===== src/rtl/axi4_lite_csr_initiator_if.sv =====
// AXI4-Lite bus bundle shared by the CSR initiator and its register slaves.
interface axi4_lite_if;
    logic        awvalid;
    logic        awready;
    logic [31:0] awaddr;
    logic        wvalid;
    logic        wready;
    logic [31:0] wdata;
    logic [3:0]  wstrb;
    logic        bvalid;
    logic        bready;
    logic [1:0]  bresp;
    logic        arvalid;
    logic        arready;
    logic [31:0] araddr;
    logic        rvalid;
    logic        rready;
    logic [31:0] rdata;
    logic [1:0]  rresp;

    modport master (
        output awvalid, awaddr, wvalid, wdata, wstrb, bready, arvalid, araddr, rready,
        input  awready, wready, bvalid, bresp, arready, rvalid, rdata, rresp
    );

    modport slave (
        input  awvalid, awaddr, wvalid, wdata, wstrb, bready, arvalid, araddr, rready,
        output awready, wready, bvalid, bresp, arready, rvalid, rdata, rresp
    );
endinterface


===== src/rtl/axi4_lite_csr_initiator.sv =====
// Single-outstanding AXI4-Lite master: command stream in, one response per command out,
// with an optional abort of transactions stuck on a hung slave.
module axi4_lite_csr_initiator #(
    parameter int unsigned TIMEOUT_CYCLES = 1024
) (
    input  logic        clk_i,
    input  logic        rst_i,
    input  logic        cmd_valid_i,
    output logic        cmd_ready_o,
    input  logic        cmd_we_i,
    input  logic [31:0] cmd_addr_i,
    input  logic [31:0] cmd_wdata_i,
    input  logic [3:0]  cmd_wstrb_i,
    output logic        rsp_valid_o,
    input  logic        rsp_ready_i,
    output logic [31:0] rsp_rdata_o,
    output logic        rsp_err_o,
    output logic        rsp_timeout_o,
    axi4_lite_if.master csr_o
);

    // state        | meaning
    // IDLE         | waiting for a command
    // WR_ADDR_DATA | driving AW and W until each has handshaken
    // WAIT_B       | bready high, waiting for write response
    // RD_ADDR      | driving AR until arready
    // WAIT_R       | rready high, waiting for read data
    // RSP          | response held on the rsp port until consumed
    typedef enum logic [2:0] {
        IDLE, WR_ADDR_DATA, WAIT_B, RD_ADDR, WAIT_R, RSP
    } state_e;

    localparam logic [31:0] TIMEOUT_LAST = 32'(TIMEOUT_CYCLES - 1);

    state_e      state_q, state_d;
    logic [31:0] addr_q, addr_d;
    logic [31:0] wdata_q, wdata_d;
    logic [3:0]  wstrb_q, wstrb_d;
    logic        aw_done_q, aw_done_d;
    logic        w_done_q, w_done_d;
    logic [31:0] rdata_q, rdata_d;
    logic        err_q, err_d;
    logic        to_q, to_d;
    logic [31:0] cnt_q, cnt_d;

    logic timeout_hit;
    logic awvalid, wvalid, bready, arvalid, rready;
    logic aw_hs, w_hs, b_hs, ar_hs, r_hs;

    assign timeout_hit = (TIMEOUT_CYCLES != 0) && (cnt_q == TIMEOUT_LAST);

    // Valids drop combinationally on expiry; readies stay up if the handshake lands
    // on the expiry cycle so that completion wins over the abort.
    assign awvalid = (state_q == WR_ADDR_DATA) && !aw_done_q && !timeout_hit;
    assign wvalid  = (state_q == WR_ADDR_DATA) && !w_done_q && !timeout_hit;
    assign bready  = (state_q == WAIT_B) && (!timeout_hit || csr_o.bvalid);
    assign arvalid = (state_q == RD_ADDR) && !timeout_hit;
    assign rready  = (state_q == WAIT_R) && (!timeout_hit || csr_o.rvalid);

    assign aw_hs = awvalid && csr_o.awready;
    assign w_hs  = wvalid && csr_o.wready;
    assign b_hs  = bready && csr_o.bvalid;
    assign ar_hs = arvalid && csr_o.arready;
    assign r_hs  = rready && csr_o.rvalid;

    assign csr_o.awvalid = awvalid;
    assign csr_o.awaddr  = addr_q;
    assign csr_o.wvalid  = wvalid;
    assign csr_o.wdata   = wdata_q;
    assign csr_o.wstrb   = wstrb_q;
    assign csr_o.bready  = bready;
    assign csr_o.arvalid = arvalid;
    assign csr_o.araddr  = addr_q;
    assign csr_o.rready  = rready;

    assign cmd_ready_o   = (state_q == IDLE);
    assign rsp_valid_o   = (state_q == RSP);
    assign rsp_rdata_o   = rdata_q;
    assign rsp_err_o     = err_q;
    assign rsp_timeout_o = to_q;

    always_comb begin
        state_d   = state_q;
        addr_d    = addr_q;
        wdata_d   = wdata_q;
        wstrb_d   = wstrb_q;
        aw_done_d = aw_done_q;
        w_done_d  = w_done_q;
        rdata_d   = rdata_q;
        err_d     = err_q;
        to_d      = to_q;
        cnt_d     = cnt_q + 32'd1;

        case (state_q)
            IDLE: begin
                cnt_d = '0;
                if (cmd_valid_i) begin
                    addr_d    = cmd_addr_i;
                    wdata_d   = cmd_wdata_i;
                    wstrb_d   = cmd_wstrb_i;
                    aw_done_d = 1'b0;
                    w_done_d  = 1'b0;
                    state_d   = cmd_we_i ? WR_ADDR_DATA : RD_ADDR;
                end
            end
            WR_ADDR_DATA: begin
                if (timeout_hit) begin
                    rdata_d = '0;
                    err_d   = 1'b1;
                    to_d    = 1'b1;
                    state_d = RSP;
                end else begin
                    aw_done_d = aw_done_q || aw_hs;
                    w_done_d  = w_done_q || w_hs;
                    if ((aw_done_q || aw_hs) && (w_done_q || w_hs)) state_d = WAIT_B;
                end
            end
            WAIT_B: begin
                if (b_hs) begin
                    rdata_d = '0;
                    err_d   = (csr_o.bresp != 2'b00);
                    to_d    = 1'b0;
                    state_d = RSP;
                end else if (timeout_hit) begin
                    rdata_d = '0;
                    err_d   = 1'b1;
                    to_d    = 1'b1;
                    state_d = RSP;
                end
            end
            RD_ADDR: begin
                if (timeout_hit) begin
                    rdata_d = '0;
                    err_d   = 1'b1;
                    to_d    = 1'b1;
                    state_d = RSP;
                end else if (ar_hs) begin
                    state_d = WAIT_R;
                end
            end
            WAIT_R: begin
                if (r_hs) begin
                    rdata_d = csr_o.rdata;
                    err_d   = (csr_o.rresp != 2'b00);
                    to_d    = 1'b0;
                    state_d = RSP;
                end else if (timeout_hit) begin
                    rdata_d = '0;
                    err_d   = 1'b1;
                    to_d    = 1'b1;
                    state_d = RSP;
                end
            end
            RSP: begin
                cnt_d = '0;
                if (rsp_ready_i) state_d = IDLE;
            end
            default: begin
                cnt_d   = '0;
                state_d = IDLE;
            end
        endcase
    end

    always_ff @(posedge clk_i or posedge rst_i) begin
        if (rst_i) begin
            state_q   <= IDLE;
            addr_q    <= '0;
            wdata_q   <= '0;
            wstrb_q   <= '0;
            aw_done_q <= 1'b0;
            w_done_q  <= 1'b0;
            rdata_q   <= '0;
            err_q     <= 1'b0;
            to_q      <= 1'b0;
            cnt_q     <= '0;
        end else begin
            state_q   <= state_d;
            addr_q    <= addr_d;
            wdata_q   <= wdata_d;
            wstrb_q   <= wstrb_d;
            aw_done_q <= aw_done_d;
            w_done_q  <= w_done_d;
            rdata_q   <= rdata_d;
            err_q     <= err_d;
            to_q      <= to_d;
            cnt_q     <= cnt_d;
        end
    end

endmodule

===== src/flat_wrapper.sv =====
// flat-port wrapper written by rule: the top's interface ports become plain ports
module axi4_lite_csr_initiator_flat 
#(
    parameter int unsigned TIMEOUT_CYCLES = 1024
)
  (clk_i, rst_i, cmd_valid_i, cmd_ready_o, cmd_we_i, cmd_addr_i, cmd_wdata_i, cmd_wstrb_i, rsp_valid_o, rsp_ready_i, rsp_rdata_o, rsp_err_o, rsp_timeout_o, csr_o_awvalid, csr_o_awaddr, csr_o_wvalid, csr_o_wdata, csr_o_wstrb, csr_o_bready, csr_o_arvalid, csr_o_araddr, csr_o_rready, csr_o_awready, csr_o_wready, csr_o_bvalid, csr_o_bresp, csr_o_arready, csr_o_rvalid, csr_o_rdata, csr_o_rresp);
  axi4_lite_if csr_o_i ();
  input  logic clk_i;
  input  logic rst_i;
  input  logic cmd_valid_i;
  output logic cmd_ready_o;
  input  logic cmd_we_i;
  input  logic [31:0] cmd_addr_i;
  input  logic [31:0] cmd_wdata_i;
  input  logic [3:0] cmd_wstrb_i;
  output logic rsp_valid_o;
  input  logic rsp_ready_i;
  output logic [31:0] rsp_rdata_o;
  output logic rsp_err_o;
  output logic rsp_timeout_o;
  output wire logic [$bits(csr_o_i.awvalid)-1:0] csr_o_awvalid;
  output wire logic [$bits(csr_o_i.awaddr)-1:0] csr_o_awaddr;
  output wire logic [$bits(csr_o_i.wvalid)-1:0] csr_o_wvalid;
  output wire logic [$bits(csr_o_i.wdata)-1:0] csr_o_wdata;
  output wire logic [$bits(csr_o_i.wstrb)-1:0] csr_o_wstrb;
  output wire logic [$bits(csr_o_i.bready)-1:0] csr_o_bready;
  output wire logic [$bits(csr_o_i.arvalid)-1:0] csr_o_arvalid;
  output wire logic [$bits(csr_o_i.araddr)-1:0] csr_o_araddr;
  output wire logic [$bits(csr_o_i.rready)-1:0] csr_o_rready;
  input wire logic [$bits(csr_o_i.awready)-1:0] csr_o_awready;
  input wire logic [$bits(csr_o_i.wready)-1:0] csr_o_wready;
  input wire logic [$bits(csr_o_i.bvalid)-1:0] csr_o_bvalid;
  input wire logic [$bits(csr_o_i.bresp)-1:0] csr_o_bresp;
  input wire logic [$bits(csr_o_i.arready)-1:0] csr_o_arready;
  input wire logic [$bits(csr_o_i.rvalid)-1:0] csr_o_rvalid;
  input wire logic [$bits(csr_o_i.rdata)-1:0] csr_o_rdata;
  input wire logic [$bits(csr_o_i.rresp)-1:0] csr_o_rresp;
  assign csr_o_awvalid = csr_o_i.awvalid;
  assign csr_o_awaddr = csr_o_i.awaddr;
  assign csr_o_wvalid = csr_o_i.wvalid;
  assign csr_o_wdata = csr_o_i.wdata;
  assign csr_o_wstrb = csr_o_i.wstrb;
  assign csr_o_bready = csr_o_i.bready;
  assign csr_o_arvalid = csr_o_i.arvalid;
  assign csr_o_araddr = csr_o_i.araddr;
  assign csr_o_rready = csr_o_i.rready;
  assign csr_o_i.awready = csr_o_awready;
  assign csr_o_i.wready = csr_o_wready;
  assign csr_o_i.bvalid = csr_o_bvalid;
  assign csr_o_i.bresp = csr_o_bresp;
  assign csr_o_i.arready = csr_o_arready;
  assign csr_o_i.rvalid = csr_o_rvalid;
  assign csr_o_i.rdata = csr_o_rdata;
  assign csr_o_i.rresp = csr_o_rresp;
  axi4_lite_csr_initiator #(.TIMEOUT_CYCLES(TIMEOUT_CYCLES)) u_core (.clk_i(clk_i), .rst_i(rst_i), .cmd_valid_i(cmd_valid_i), .cmd_ready_o(cmd_ready_o), .cmd_we_i(cmd_we_i), .cmd_addr_i(cmd_addr_i), .cmd_wdata_i(cmd_wdata_i), .cmd_wstrb_i(cmd_wstrb_i), .rsp_valid_o(rsp_valid_o), .rsp_ready_i(rsp_ready_i), .rsp_rdata_o(rsp_rdata_o), .rsp_err_o(rsp_err_o), .rsp_timeout_o(rsp_timeout_o), .csr_o(csr_o_i));
endmodule

===== config.mk =====
export PLATFORM = ihp-sg13g2
export DESIGN_NAME = axi4_lite_csr_initiator_flat
export DESIGN_NICKNAME = d
export VERILOG_FILES = /design/src/rtl/axi4_lite_csr_initiator_if.sv /design/src/rtl/axi4_lite_csr_initiator.sv /design/src/flat_wrapper.sv
export SDC_FILE = /design/constraint.sdc
export NUM_CORES = 1
export LEC_CHECK = 0
export ABC_AREA = 1
export BUFFER_PORTS_ARGS = -buffer_cell sg13g2_buf_4
export CORE_MARGIN = 20
export CORE_UTILIZATION = 45
export DETAILED_ROUTE_END_ITERATION = 10
export PLACE_DENSITY = 0.76
export SYNTH_ARGS = -nofsm -noshare
export SYNTH_HDL_FRONTEND = slang
export SYNTH_SLANG_ARGS = --single-unit
export TNS_END_PERCENT = 100

===== constraint.sdc =====
create_clock -name clk_i -period 2.8 [get_ports clk_i]
set_clock_uncertainty 0.05 [all_clocks]
set_input_delay 0.14 -clock clk_i [delete_from_list [all_inputs] [get_ports clk_i]]
set_output_delay 0.14 -clock clk_i [all_outputs]
set_load 0.01 [all_outputs]

* Yosys cells after proc, flatten, opt, wreduce, memory -nomap -nowiden
Index checks and enable logic that the tools add are counted.
** Word-level totals
- Bits in registers :: 139
- Output and inout port bits :: 141
** Operators by class
- $add $sub $neg :: 1
- Equality and inequality tests :: 11
- Multiplexer cells :: 29
- Reductions and logical operators :: 30
** Operator list (count)
- $mux 32 :: 4
- $pmux 32 s3 :: 1
- $add 32x1->32 const B :: 1
- $eq 32x10->1 const B :: 1
- $mux 3 :: 9
- $pmux 3 s6 :: 1
- $logic_and 1x1->1 :: 13
- $mux 1 :: 9
- $eq 3x2->1 const B :: 2
- $eq 3x3->1 const B :: 2
- $pmux 1 s3 :: 2
- $reduce_bool 2->1 :: 3
- $logic_or 1x1->1 :: 4
- $ne 2x2->1 const B :: 2
- $pmux 1 s2 :: 2
- $reduce_and 4->1 :: 1
- $reduce_or 4->1 :: 1
- $eq 3x1->1 const B :: 1
- $logic_not 1->1 :: 3
- $logic_not 3->1 :: 1
- $ne 3x1->1 const B :: 1
- $ne 3x2->1 const B :: 1
- $reduce_and 3->1 :: 1
- $reduce_bool 3->1 :: 1
- other kinds (4) :: 4

* Logic depth before layout (Yosys ltp)
Gate-level depths: netlist of run 1.
- Depth after elaboration :: 9
- Mapped depth :: 15
- Depth with buffers taken out :: 15

* Worst setup path after synthesis of run 1
Ideal clock, no wire load.
- Kind :: reg-to-reg
- Start :: register u_core.cnt_q[0]
- End :: register u_core.cnt_q[31]
- Arrival :: 2.059 ns
- Required time :: 2.630 ns
- Setup slack :: 0.572 ns
- Stages on the path, launching flop included :: 16
- Clock period less this slack :: 2.228 ns
- Cells stage by stage :: dfrbpq_1 nand2_2 nor3_2 nand4_1 nor3_2 nand4_1 nor3_2 nand4_1 nor3_2 nand3_1 nor3_2 nand3_1 nor3_2 nand2_2 nand2b_2 nor2b_2
** On the way
- Word-level cells in the longest chain between the ends :: 2
** Ends and longest elaborated chain
- start, declared :: line axi4_lite_csr_initiator.sv:44 : logic [31:0] cnt_q, cnt_d;
- start signal, assigned :: line axi4_lite_csr_initiator.sv:187 : cnt_q <= cnt_d;
- $add 32x1->32 :: line axi4_lite_csr_initiator.sv:92 : cnt_d = cnt_q + 32'd1;
- $mux 32 :: line axi4_lite_csr_initiator.sv:94 : case (state_q)
- named net u_core.cnt_d[31] :: line axi4_lite_csr_initiator.sv:44
The timed path passes the listed nets, and every way through them passes these cells.
A chain may end at the register's enable or synchronous reset.

* Worst setup path in the final report of run 1
Same ends and word-level chain as after synthesis.

==> results of run 1 <==
-- power by group through the flow --
stage               Combinational, uW  Clock (uW)  Sequential, uW
finish                           2740        2440            4060
global route                     2910        2550            4110
CTS                              2670        2420            4020
detailed placement               2550           0            4030
global placement                 2520           0            4000
floorplan                        1020           0            4070
-- worst max-delay path: cells and delay by family (launching register included) --
kind	cells	cell delay [ns]
and+or+nand+nor	15	2.21
DFF	1	0.20
-- state kept, by name, summed over array words and instances, names as in the netlist --
name                  count
u_core.aw_done_q          1
u_core.cnt_q             32
u_core.csr_o.araddr      32
u_core.csr_o.wdata       32
u_core.csr_o.wstrb        4
u_core.rsp_err_o          1
u_core.rsp_rdata_o       32
u_core.rsp_timeout_o      1
u_core.state_q            3
u_core.w_done_q           1
-- stage by stage --
step | power (uW) | setup WS [ns]
after global routing | 9560 | 0.0222
after CTS | 9110 | 0.192
after floorplan | 5100 | 0.0296
after detailed placement | 6570 | 0.193
final | 9240 | 0.230
after global placement | 6520 | 0.365
-- cell usage in the layout, fill, tap and decap left out, types with 12 or more instances in the layout --
| cell type | n |
|---|---|
| dlygate4sd3_1 | 100 |
| o21ai_1 | 52 |
| buf_1 | 51 |
| a21oi_1 | 12 |
| nor2_1 | 70 |
| buf_8 | 33 |
| nand2_1 | 38 |
| nor3_1 | 31 |
| buf_16 | 16 |
| dfrbpq_1 | 139 |
| buf_4 | 254 |
| mux2_1 | 68 |
| inv_1 | 87 |
-- kinds of logic after synthesis --
family,count (synthesis),share of synthesized area [%]
simple gates,178,13.8
buf+inv,128,7.23
flops,139,62.2
mux,68,11.3
compound gates,66,5.52
-- final timing paths --
check                      depth (start not counted)                      end            start  slack [ns]
max                                               15         u_core.cnt_q[31]  u_core.cnt_q[0]        0.23
min                                                4         u_core.rsp_err_o   csr_o_rresp[1]        0.06
max reg2reg                                       15         u_core.cnt_q[31]  u_core.cnt_q[0]        0.23
min reg2reg                                        1          u_core.cnt_q[0]  u_core.cnt_q[0]        0.24
max in group asynchronous                          7   u_core.csr_o.wdata[29]            rst_i        1.37
min in group asynchronous                          3  u_core.csr_o.araddr[26]            rst_i        0.41
-- routing by layer --
layer | wire [um] | vias up | global-route usage (%)
Metal2 | 16500 | 2710 | 26.9
Metal1 | - | 2805 | -
Metal4 | 856 | 0 | 0.218
Metal5 | 0 | - | 0
Metal3 | 15200 | 150 | 18.5
-- final cells by class --
type	count	area (sq um)
Fill cell	800	5690
Multi-Input combinational cell	312	3350
Inverter	76	414
Clock buffer	49	1500
Clock inverter	11	59.9
Sequential cell	139	6810
Timing Repair Buffer	405	5690
-- timing repair --
item / in CTS / in global routing
resized for setup: 0 / 0
setup buffers: 0 / 2
hold buffers: 99 / 1
hold endpoints to repair: 99 / 1
endpoints found under the setup margin: 0 / 1
==> results.md, run 1 <==
* Outcome: complete, but fails checks
* Failing checks: fanout limit
* Synth area leaders: dfrbpq_1 62%, mux2_1 11%, nor2_1 4.6%
* Gr ovfl total at 0
* Syn avg cell area at 18.9 sq um
* Core Area at 0.0235 sq mm
* Io pins at 255
* 1st-pass router iterations at 4
* RSZ-0062 raised after global routing: no
* Data required time at the worst endpoint at 3.00 ns
* Largest net degree at the start of global routing at 17
* Total placed cells including tap cells at 830
* DR vias/cell at 5.71
* Final setup vio count at 0
* HPWL Detailed at 21.9 mm
* Fmax achieved at 389 MHz
* Leak Pwr at 0.578 uW
* CTS H-tree depth at 5
* Number of diodes at 0
* Logic pwr share at 29.7%
* Share of cells above drive strength 1 at 31.6%
* Rel. slew slack at 81.7%
* GPL Wtd Cong at 0.648
* Routed Antenna Nets at 0
* Post-layout util at 75.8%
* Die area at 0.0384 sq mm
* Max clock buf depth at 3
* TritonCTS clock tree: built
* Cell Rows at 40
* Switch share at 25.3%
* Syn_nets at 693
* Area Growth Syn to Fin at 62.8%
* Sequential fraction of design power at 43.9%
* Slowest-stage cell, CP: nand4_1
* Final std cells w/o fill at 992
* Max-fanout violation count at 1
* Remaining DRCs at 0
* # Taps at 0
* Number of buffers created by CTS at 49
* Yosys warnings at 1
* Clock transition at the registers of the reported paths at 0.03 ns
* Final Max Slew Viols at 0
* Max stage delay on crit path at 0.21 ns
* Die width at 196 um
* Int Power at 6900 uW
* Hold WC Path Type: in -> reg
* Synthesized area at 0.0109 sq mm
* Yosys top cell area share at 62.2%
* Yosys top cell by area: dfrbpq_1
* Fin Hold WS at 0.0560 ns
* Top-count cell post-synth: dfrbpq_1
* Clock Latency Late Sink at 0.37 ns
* Setup Crit Path Kind: reg -> reg
* Cell area after layout at 0.0178 sq mm
* Vias at 5665
* Sequential area share after synthesis at 62.2%
* Fin crit period at 2.57 ns
* Final Routed Wirelength at 32.6 mm
* Placed instance area at 0.0146 sq mm
* Port-buffer cells at 254
* Crit path DAT at 2.77 ns
* First-pass GRT wire length at 47.9 mm
* Cell Pwr Density at 518 mW/mm^2
* All-Layer GR Usage at 11.2%
* Yosys reg bits at 139
* Post-synth top cells: 139 x dfrbpq_1, 76 x inv_1, 70 x nor2_1
* Top FF cell, synth: dfrbpq_1
* CP startpoint kind: flip-flop
* Initial antenna violation count at 0
* Peak VDD IR at 0.00697 V
* Clock power frac at 26.4%
* CTS sink cnt at 139
* Worst-Margin Slew at 0.459 ns
* Final worst-path cycle share at 91.8%
* Nets@finish at 1097
* Hold Fails Final Rpt at 0
* Sw power at 2340 uW
* Setup TNS at 0 ns
* Crit Path Max Fanout at 4
* Die Height at 196 um
* Starting DRT DRC Count at 310
* Initial Util at 46.6%
* Root buffer cell: buf_8
* Cell count after synthesis at 579
* Type of destination of the critical path: flip-flop
* Number of global-route vias before repair at 5922
* Max Cap Viol at 0
* Synth cell types at 22
* Wire per inst at 32.8 um
* Crit-path most repeated cell: nor3_2
* CP Cell Sequence: nand2_2 -> nor3_2 -> nand4_1 -> nor3_2 -> nand4_1 -> nor3_2 -> nand4_1 -> nor3_2 -> nand3_1 -> nor3_2 -> nand3_1 -> nor3_2 -> nand2_2 -> nand2b_2 -> nor2b_2
Power figures use the tool's default switching activity.
==> run 2: changes to the inputs <==
--- a/config.mk
+++ b/config.mk
@@ -8,9 +8,9 @@
 export ABC_AREA = 1
 export BUFFER_PORTS_ARGS = -buffer_cell sg13g2_buf_4
 export CORE_MARGIN = 20
-export CORE_UTILIZATION = 45
+export CORE_UTILIZATION = 54
 export DETAILED_ROUTE_END_ITERATION = 10
-export PLACE_DENSITY = 0.76
+export PLACE_DENSITY = 0.86
 export SYNTH_ARGS = -nofsm -noshare
 export SYNTH_HDL_FRONTEND = slang
 export SYNTH_SLANG_ARGS = --single-unit
==> constraint.sdc (replaced) <==
create_clock -name clk_i -period 3.1 [get_ports clk_i]
set_clock_uncertainty 0.05 [all_clocks]
set_input_delay 0.155 -clock clk_i [delete_from_list [all_inputs] [get_ports clk_i]]
set_output_delay 0.155 -clock clk_i [all_outputs]
set_load 0.01 [all_outputs]
==> run 2 against run 1 <==
- the run still ends with fanout limit unresolved
- hold slack worse by 0.0091 ns
- combinational power is 5% lower
- final cell count stayed put
- largest power group unchanged
==> results.md, run 2 (synthesis results as in run 1) <==
* Crit path DAT at 3.28 ns
* Area Growth Syn to Fin at 62.8%
* R2R cell count at 17
* CTS sink cnt at 139
* Number of diodes at 0
* Max stage delay on crit path at 0.26 ns
* Slowest-stage cell, CP: nand4_1
* 1st-pass router iterations at 4
* Crit-path most repeated cell: nor3_2
* Remaining DRCs at 0
* Hold Fails Final Rpt at 0
* Hold WC Path Type: in -> async
* Max clock buf depth at 3
* CP Cell Sequence: nand2_2 -> nor3_2 -> nand4_1 -> nor3_2 -> nand4_1 -> buf_2 -> nor3_2 -> nand4_1 -> buf_2 -> nor3_2 -> nand3_1 -> nor3_2 -> nand3_1 -> nor3_2 -> nand3_1 -> nand2_1 -> nor2b_2
* All-Layer GR Usage at 16.4%
* Placed instance area at 0.0146 sq mm
* Most common cell after layout, fill and taps aside: buf_4
* Initial Util at 56.6%
* Number of buffers created by CTS at 49
* Root buffer cell: buf_8
* Rel. slew slack at 83.0%
* Share of cells above drive strength 1 at 31.8%
* Largest net degree at the start of global routing at 17
* Clock transition at the registers of the reported paths at 0.03 ns
* HPWL Detailed at 21.0 mm
* Cell Rows at 36
* Dpl ws at 0.493 ns
* Final setup vio count at 0
* Cell area after layout at 0.0178 sq mm
* FF-to-FF setup slack at 0.02 ns
* Die area at 0.0333 sq mm
* Initial antenna violation count at 0
* Clock Latency Late Sink at 0.37 ns
* Crit Path Max Fanout at 4
* Final Max Slew Viols at 0
* Final worst-path cycle share at 99.4%
* # Taps at 0
* Io pins at 255
* CTS H-tree depth at 5
* # fillers at 327
* CP startpoint kind: flip-flop
* Most frequent cells in the layout: 254 x buf_4, 139 x dfrbpq_1, 99 x dlygate4sd3_1, 87 x inv_1, 70 x nor2_1
* First-pass GRT wire length at 59.3 mm
* Nets@finish at 1097
* Fmax achieved at 324 MHz
* Setup Crit Path Kind: reg -> reg
* Core Area at 0.0193 sq mm
* Failing checks: fanout limit
* Cell Pwr Density at 484 mW/mm^2
* Gr ovfl total at 0
* Setup TNS at 0 ns
* Total placed cells including tap cells at 829
* Final std cells w/o fill at 992
* Outcome: complete, but fails checks
* Max-fanout violation count at 1
* DR vias/cell at 6.96
* Data required time at the worst endpoint at 3.30 ns
* Post-route setup slack at 0.0180 ns
* Die Height at 182 um
* R2r endpoint: u_core.cnt_q[31]
* Worst reg2reg startpoint: u_core.cnt_q[0]
* Vias at 6908
* Wire per inst at 42.5 um
* Type of destination of the critical path: flip-flop
* Max Cap Viol at 0
* Leak Pwr at 0.348 uW
* Number of global-route vias before repair at 6612
* Worst-Margin Slew at 0.425 ns
* Peak VDD IR at 0.00516 V
* Final Routed Wirelength at 42.1 mm
* Routed Antenna Nets at 0
* Port-buffer cells at 254
* TritonCTS clock tree: built
* Die width at 182 um
* GPL Wtd Cong at 0.596
* Starting DRT DRC Count at 729
* Fin crit period at 3.08 ns
[run 2: cell types whose count changed in the layout (fill, tap and decap cells not counted), sizes merged]
cell and delta:
buf +1, dlygate4sd3 -1
[run 2: metal layers]
metal | wire length [um] | up-vias | GRT usage (%) | part of all wire (%)
Metal1 | - | 2806 | - | -
Metal2 | 22100 | 3426 | 46.7 | 52
Metal3 | 14500 | 658 | 19.2 | 34
Metal4 | 5420 | 18 | 3.49 | 13
Metal5 | 76 | - | 0 | 0.18
[run 2: metrics by stage]
step                      util [%]  total power [uW]  hold WS [ns]
after detailed placement      75.5              5920         0.231
after global placement        75.5              5850         0.216
after floorplan                  -              4600         0.204
final                         92.2              8620        0.0469
after CTS                     92.0              8270        0.0166
after global routing          92.2              8850        0.0295
[run 2: area by class of cell]
class | instances | area, sq um | share of cell area [%]
flip-flops and latches | 139 | 6810 | 38.2
inverters | 76 | 414 | 2.32
clock inverters | 11 | 59.9 | 0.336
clock buffers | 49 | 1500 | 8.44
repair buffers | 405 | 5680 | 31.9
multi-input cells | 312 | 3350 | 18.8
[run 2: repair_timing]
item,4_1_cts,5_1_grt
gates resized for setup,0,0
setup buffers,0,4
endpoints found under the hold margin,99,0
endpoints found under the setup margin,0,7
hold buffers,99,0
[run 2: how the worst max path moves through the flow]
stage	startpoint	to	slack (ns)	cells past startpoint
CTS	u_core.cnt_q[0]	u_core.cnt_q[31]	0.34	15
floorplan	rst_i	u_core.aw_done_q	0.31	1
global placement	u_core.cnt_q[0]	u_core.cnt_q[31]	0.69	15
global route	u_core.cnt_q[0]	u_core.cnt_q[31]	-0.20	17
detailed placement	u_core.cnt_q[0]	u_core.cnt_q[31]	0.49	15
finish	u_core.cnt_q[0]	u_core.cnt_q[31]	0.02	17
[run 2: critical path: cells and delay by family (launching register included)]
kind,cells,cell delay (ns)
buffers and inverters,2,0.25
AND/OR/NAND/NOR,15,2.43
flip-flops,1,0.22
[run 2: where the power goes]
group / internal, uW / switching (uW) / total, uW
clock network: 1540 / 751 / 2290
registers: 3330 / 381 / 3710
logic: 1360 / 1250 / 2610
total: 6230 / 2390 / 8620
==> run 3: changes to the inputs <==
--- a/config.mk
+++ b/config.mk
@@ -7,10 +7,11 @@
 export LEC_CHECK = 0
 export ABC_AREA = 1
 export BUFFER_PORTS_ARGS = -buffer_cell sg13g2_buf_4
-export CORE_MARGIN = 20
+export CORE_MARGIN = 24
 export CORE_UTILIZATION = 54
 export DETAILED_ROUTE_END_ITERATION = 10
 export PLACE_DENSITY = 0.86
+export RECOVER_POWER = 25
 export SYNTH_ARGS = -nofsm -noshare
 export SYNTH_HDL_FRONTEND = slang
 export SYNTH_SLANG_ARGS = --single-unit
==> run 3 against run 2 <==
- the flow still finishes with violations (fanout limit)
- final area fell by 0.51%
- worst setup slack improved by 0.20 ns
- highest routed layer unchanged
- count of clock-buffer cells in the layout did not move
- largest cell class unchanged
==> results.md, run 3 (synthesis results as in run 1) <==
* Outcome: complete, but fails checks
* Failing checks: fanout limit
* Root buffer cell: buf_8
* Final Routed Wirelength at 40.5 mm
* Final worst-path cycle share at 92.9%
* Crit path DAT at 3.07 ns
* HPWL Detailed at 22.7 mm
* Largest net degree at the start of global routing at 17
* Setup TNS at 0 ns
* Die area at 0.0362 sq mm
* Number of diodes at 0
* Data required time at the worst endpoint at 3.30 ns
* Crit Path Max Fanout at 4
* Setup Crit Path Kind: reg -> reg
* Leak Pwr at 0.374 uW
* Initial Util at 55.1%
* Type of destination of the critical path: flip-flop
* Final setup vio count at 0
* # Taps at 0
* Cell Rows at 37
* Starting DRT DRC Count at 564
* Rel. slew slack at 81.9%
* Final Max Slew Viols at 0
* All-Layer GR Usage at 14.8%
* CP startpoint kind: flip-flop
* Fin crit period at 2.88 ns
* Worst-Margin Slew at 0.454 ns
* Max-fanout violation count at 1
* Vias at 6508
* DR vias/cell at 6.59
* Die width at 190 um
* Port-buffer cells at 254
* Remaining DRCs at 0
* Hold WC Path Type: in -> reg
* Routed Antenna Nets at 0
* CTS sink cnt at 139
* Number of buffers created by CTS at 49
* Fmax achieved at 347 MHz
* First-pass GRT wire length at 57.8 mm
* Hold Fails Final Rpt at 0
* Peak VDD IR at 0.00652 V
* Die Height at 190 um
* Cell Pwr Density at 483 mW/mm^2
* Max clock buf depth at 3
* Clock Latency Late Sink at 0.37 ns
* Area Growth Syn to Fin at 61.9%
* Number of global-route vias before repair at 6390
* # fillers at 424
* Gr ovfl total at 0
* Final Power at 8560 uW
* 1st-pass router iterations at 5
* Max Cap Viol at 0
* CTS H-tree depth at 5
* TritonCTS clock tree: built
* Initial antenna violation count at 0
* Share of cells above drive strength 1 at 30.7%
* Core Area at 0.0199 sq mm
* Wire per inst at 41.0 um
* Most frequent cells in the layout: 244 x buf_4, 139 x dfrbpq_1, 99 x dlygate4sd3_1, 87 x inv_1, 70 x nor2_1
* Io pins at 255
* RSZ-0062 raised after global routing: no
* GPL Wtd Cong at 0.691
* Nets@finish at 1093
* Clock transition at the registers of the reported paths at 0.03 ns
* Most common cell after layout, fill and taps aside: buf_4
-- run 3: cell count changes in the layout (fill, tap and decap cells not counted) --
cell	change
dlygate4sd2_1	+2
buf_4	-10
buf_1	+6
buf_2	-2
-- run 3: critical path: stages (launching register included) --
cell,delay [ns]
dfrbpq_1,0.24
nand2_2,0.11
nor3_2,0.16
nand4_1,0.24
nor3_2,0.17
nand4_1,0.20
nor3_2,0.19
nand4_1,0.19
buf_4,0.13
nor3_2,0.13
nand3_1,0.21
nor3_2,0.17
nand3_1,0.18
nor3_2,0.16
nand2_2,0.08
nand2b_2,0.04
nor2b_2,0.09
-- run 3: per-layer routing --
metal	GRT usage, %	wire [um]	vias to the layer above
Metal2	37.2	19600	3303
Metal3	22.6	18100	416
Metal5	0	33	-
Metal4	1.33	2900	6
Metal1	-	-	2783
-- run 3: layout make-up --
class                   count  area [sq um]  area share [%]
clock inverters            11          59.9           0.338
multi-input cells         312          3350            18.9
repair buffers            401          5590            31.6
flip-flops and latches    139          6810            38.4
inverters                  76           414            2.33
clock buffers              49          1500            8.48
-- run 3: worst paths after layout --
check	startpoint	endpoint	slack [ns]	cells past startpoint
setup / recovery	u_core.cnt_q[0]	u_core.cnt_q[31]	0.22	16
hold / removal	cmd_we_i	u_core.state_q[1]	0.07	4
setup reg to reg	u_core.cnt_q[0]	u_core.cnt_q[31]	0.22	16
hold reg to reg	u_core.rsp_rdata_o[10]	u_core.rsp_rdata_o[10]	0.25	2
max in group asynchronous	rst_i	u_core.rsp_rdata_o[14]	1.83	5
min in group asynchronous	rst_i	u_core.csr_o.araddr[25]	0.27	2
-- run 3: per-stage QoR --
step	worst slack (ns)	std cells	cell area [sq um]	utilization (%)	hold slack [ns]
finish	0.221	988	17700	89.2	0.0704
global route	0.0221	988	17700	89.2	0.0730
CTS	0.466	987	17800	89.5	0.0580
global placement	0.676	828	14600	73.5	0.218
detailed placement	0.554	828	14600	73.5	0.224
floorplan	0.315	579	10900	-	0.204
-- run 3: what timing repair did --
item,in CTS,in global routing
gates resized for setup,0,0
setup buffers,0,1
hold endpoints to repair,99,0
hold buffers,99,0
setup endpoints to repair,0,1
-- run 3: power by group --
part | internal (uW) | switching (uW) | total [uW]
combinational | 1330 | 1240 | 2570
clock | 1540 | 753 | 2290
sequential | 3330 | 371 | 3700
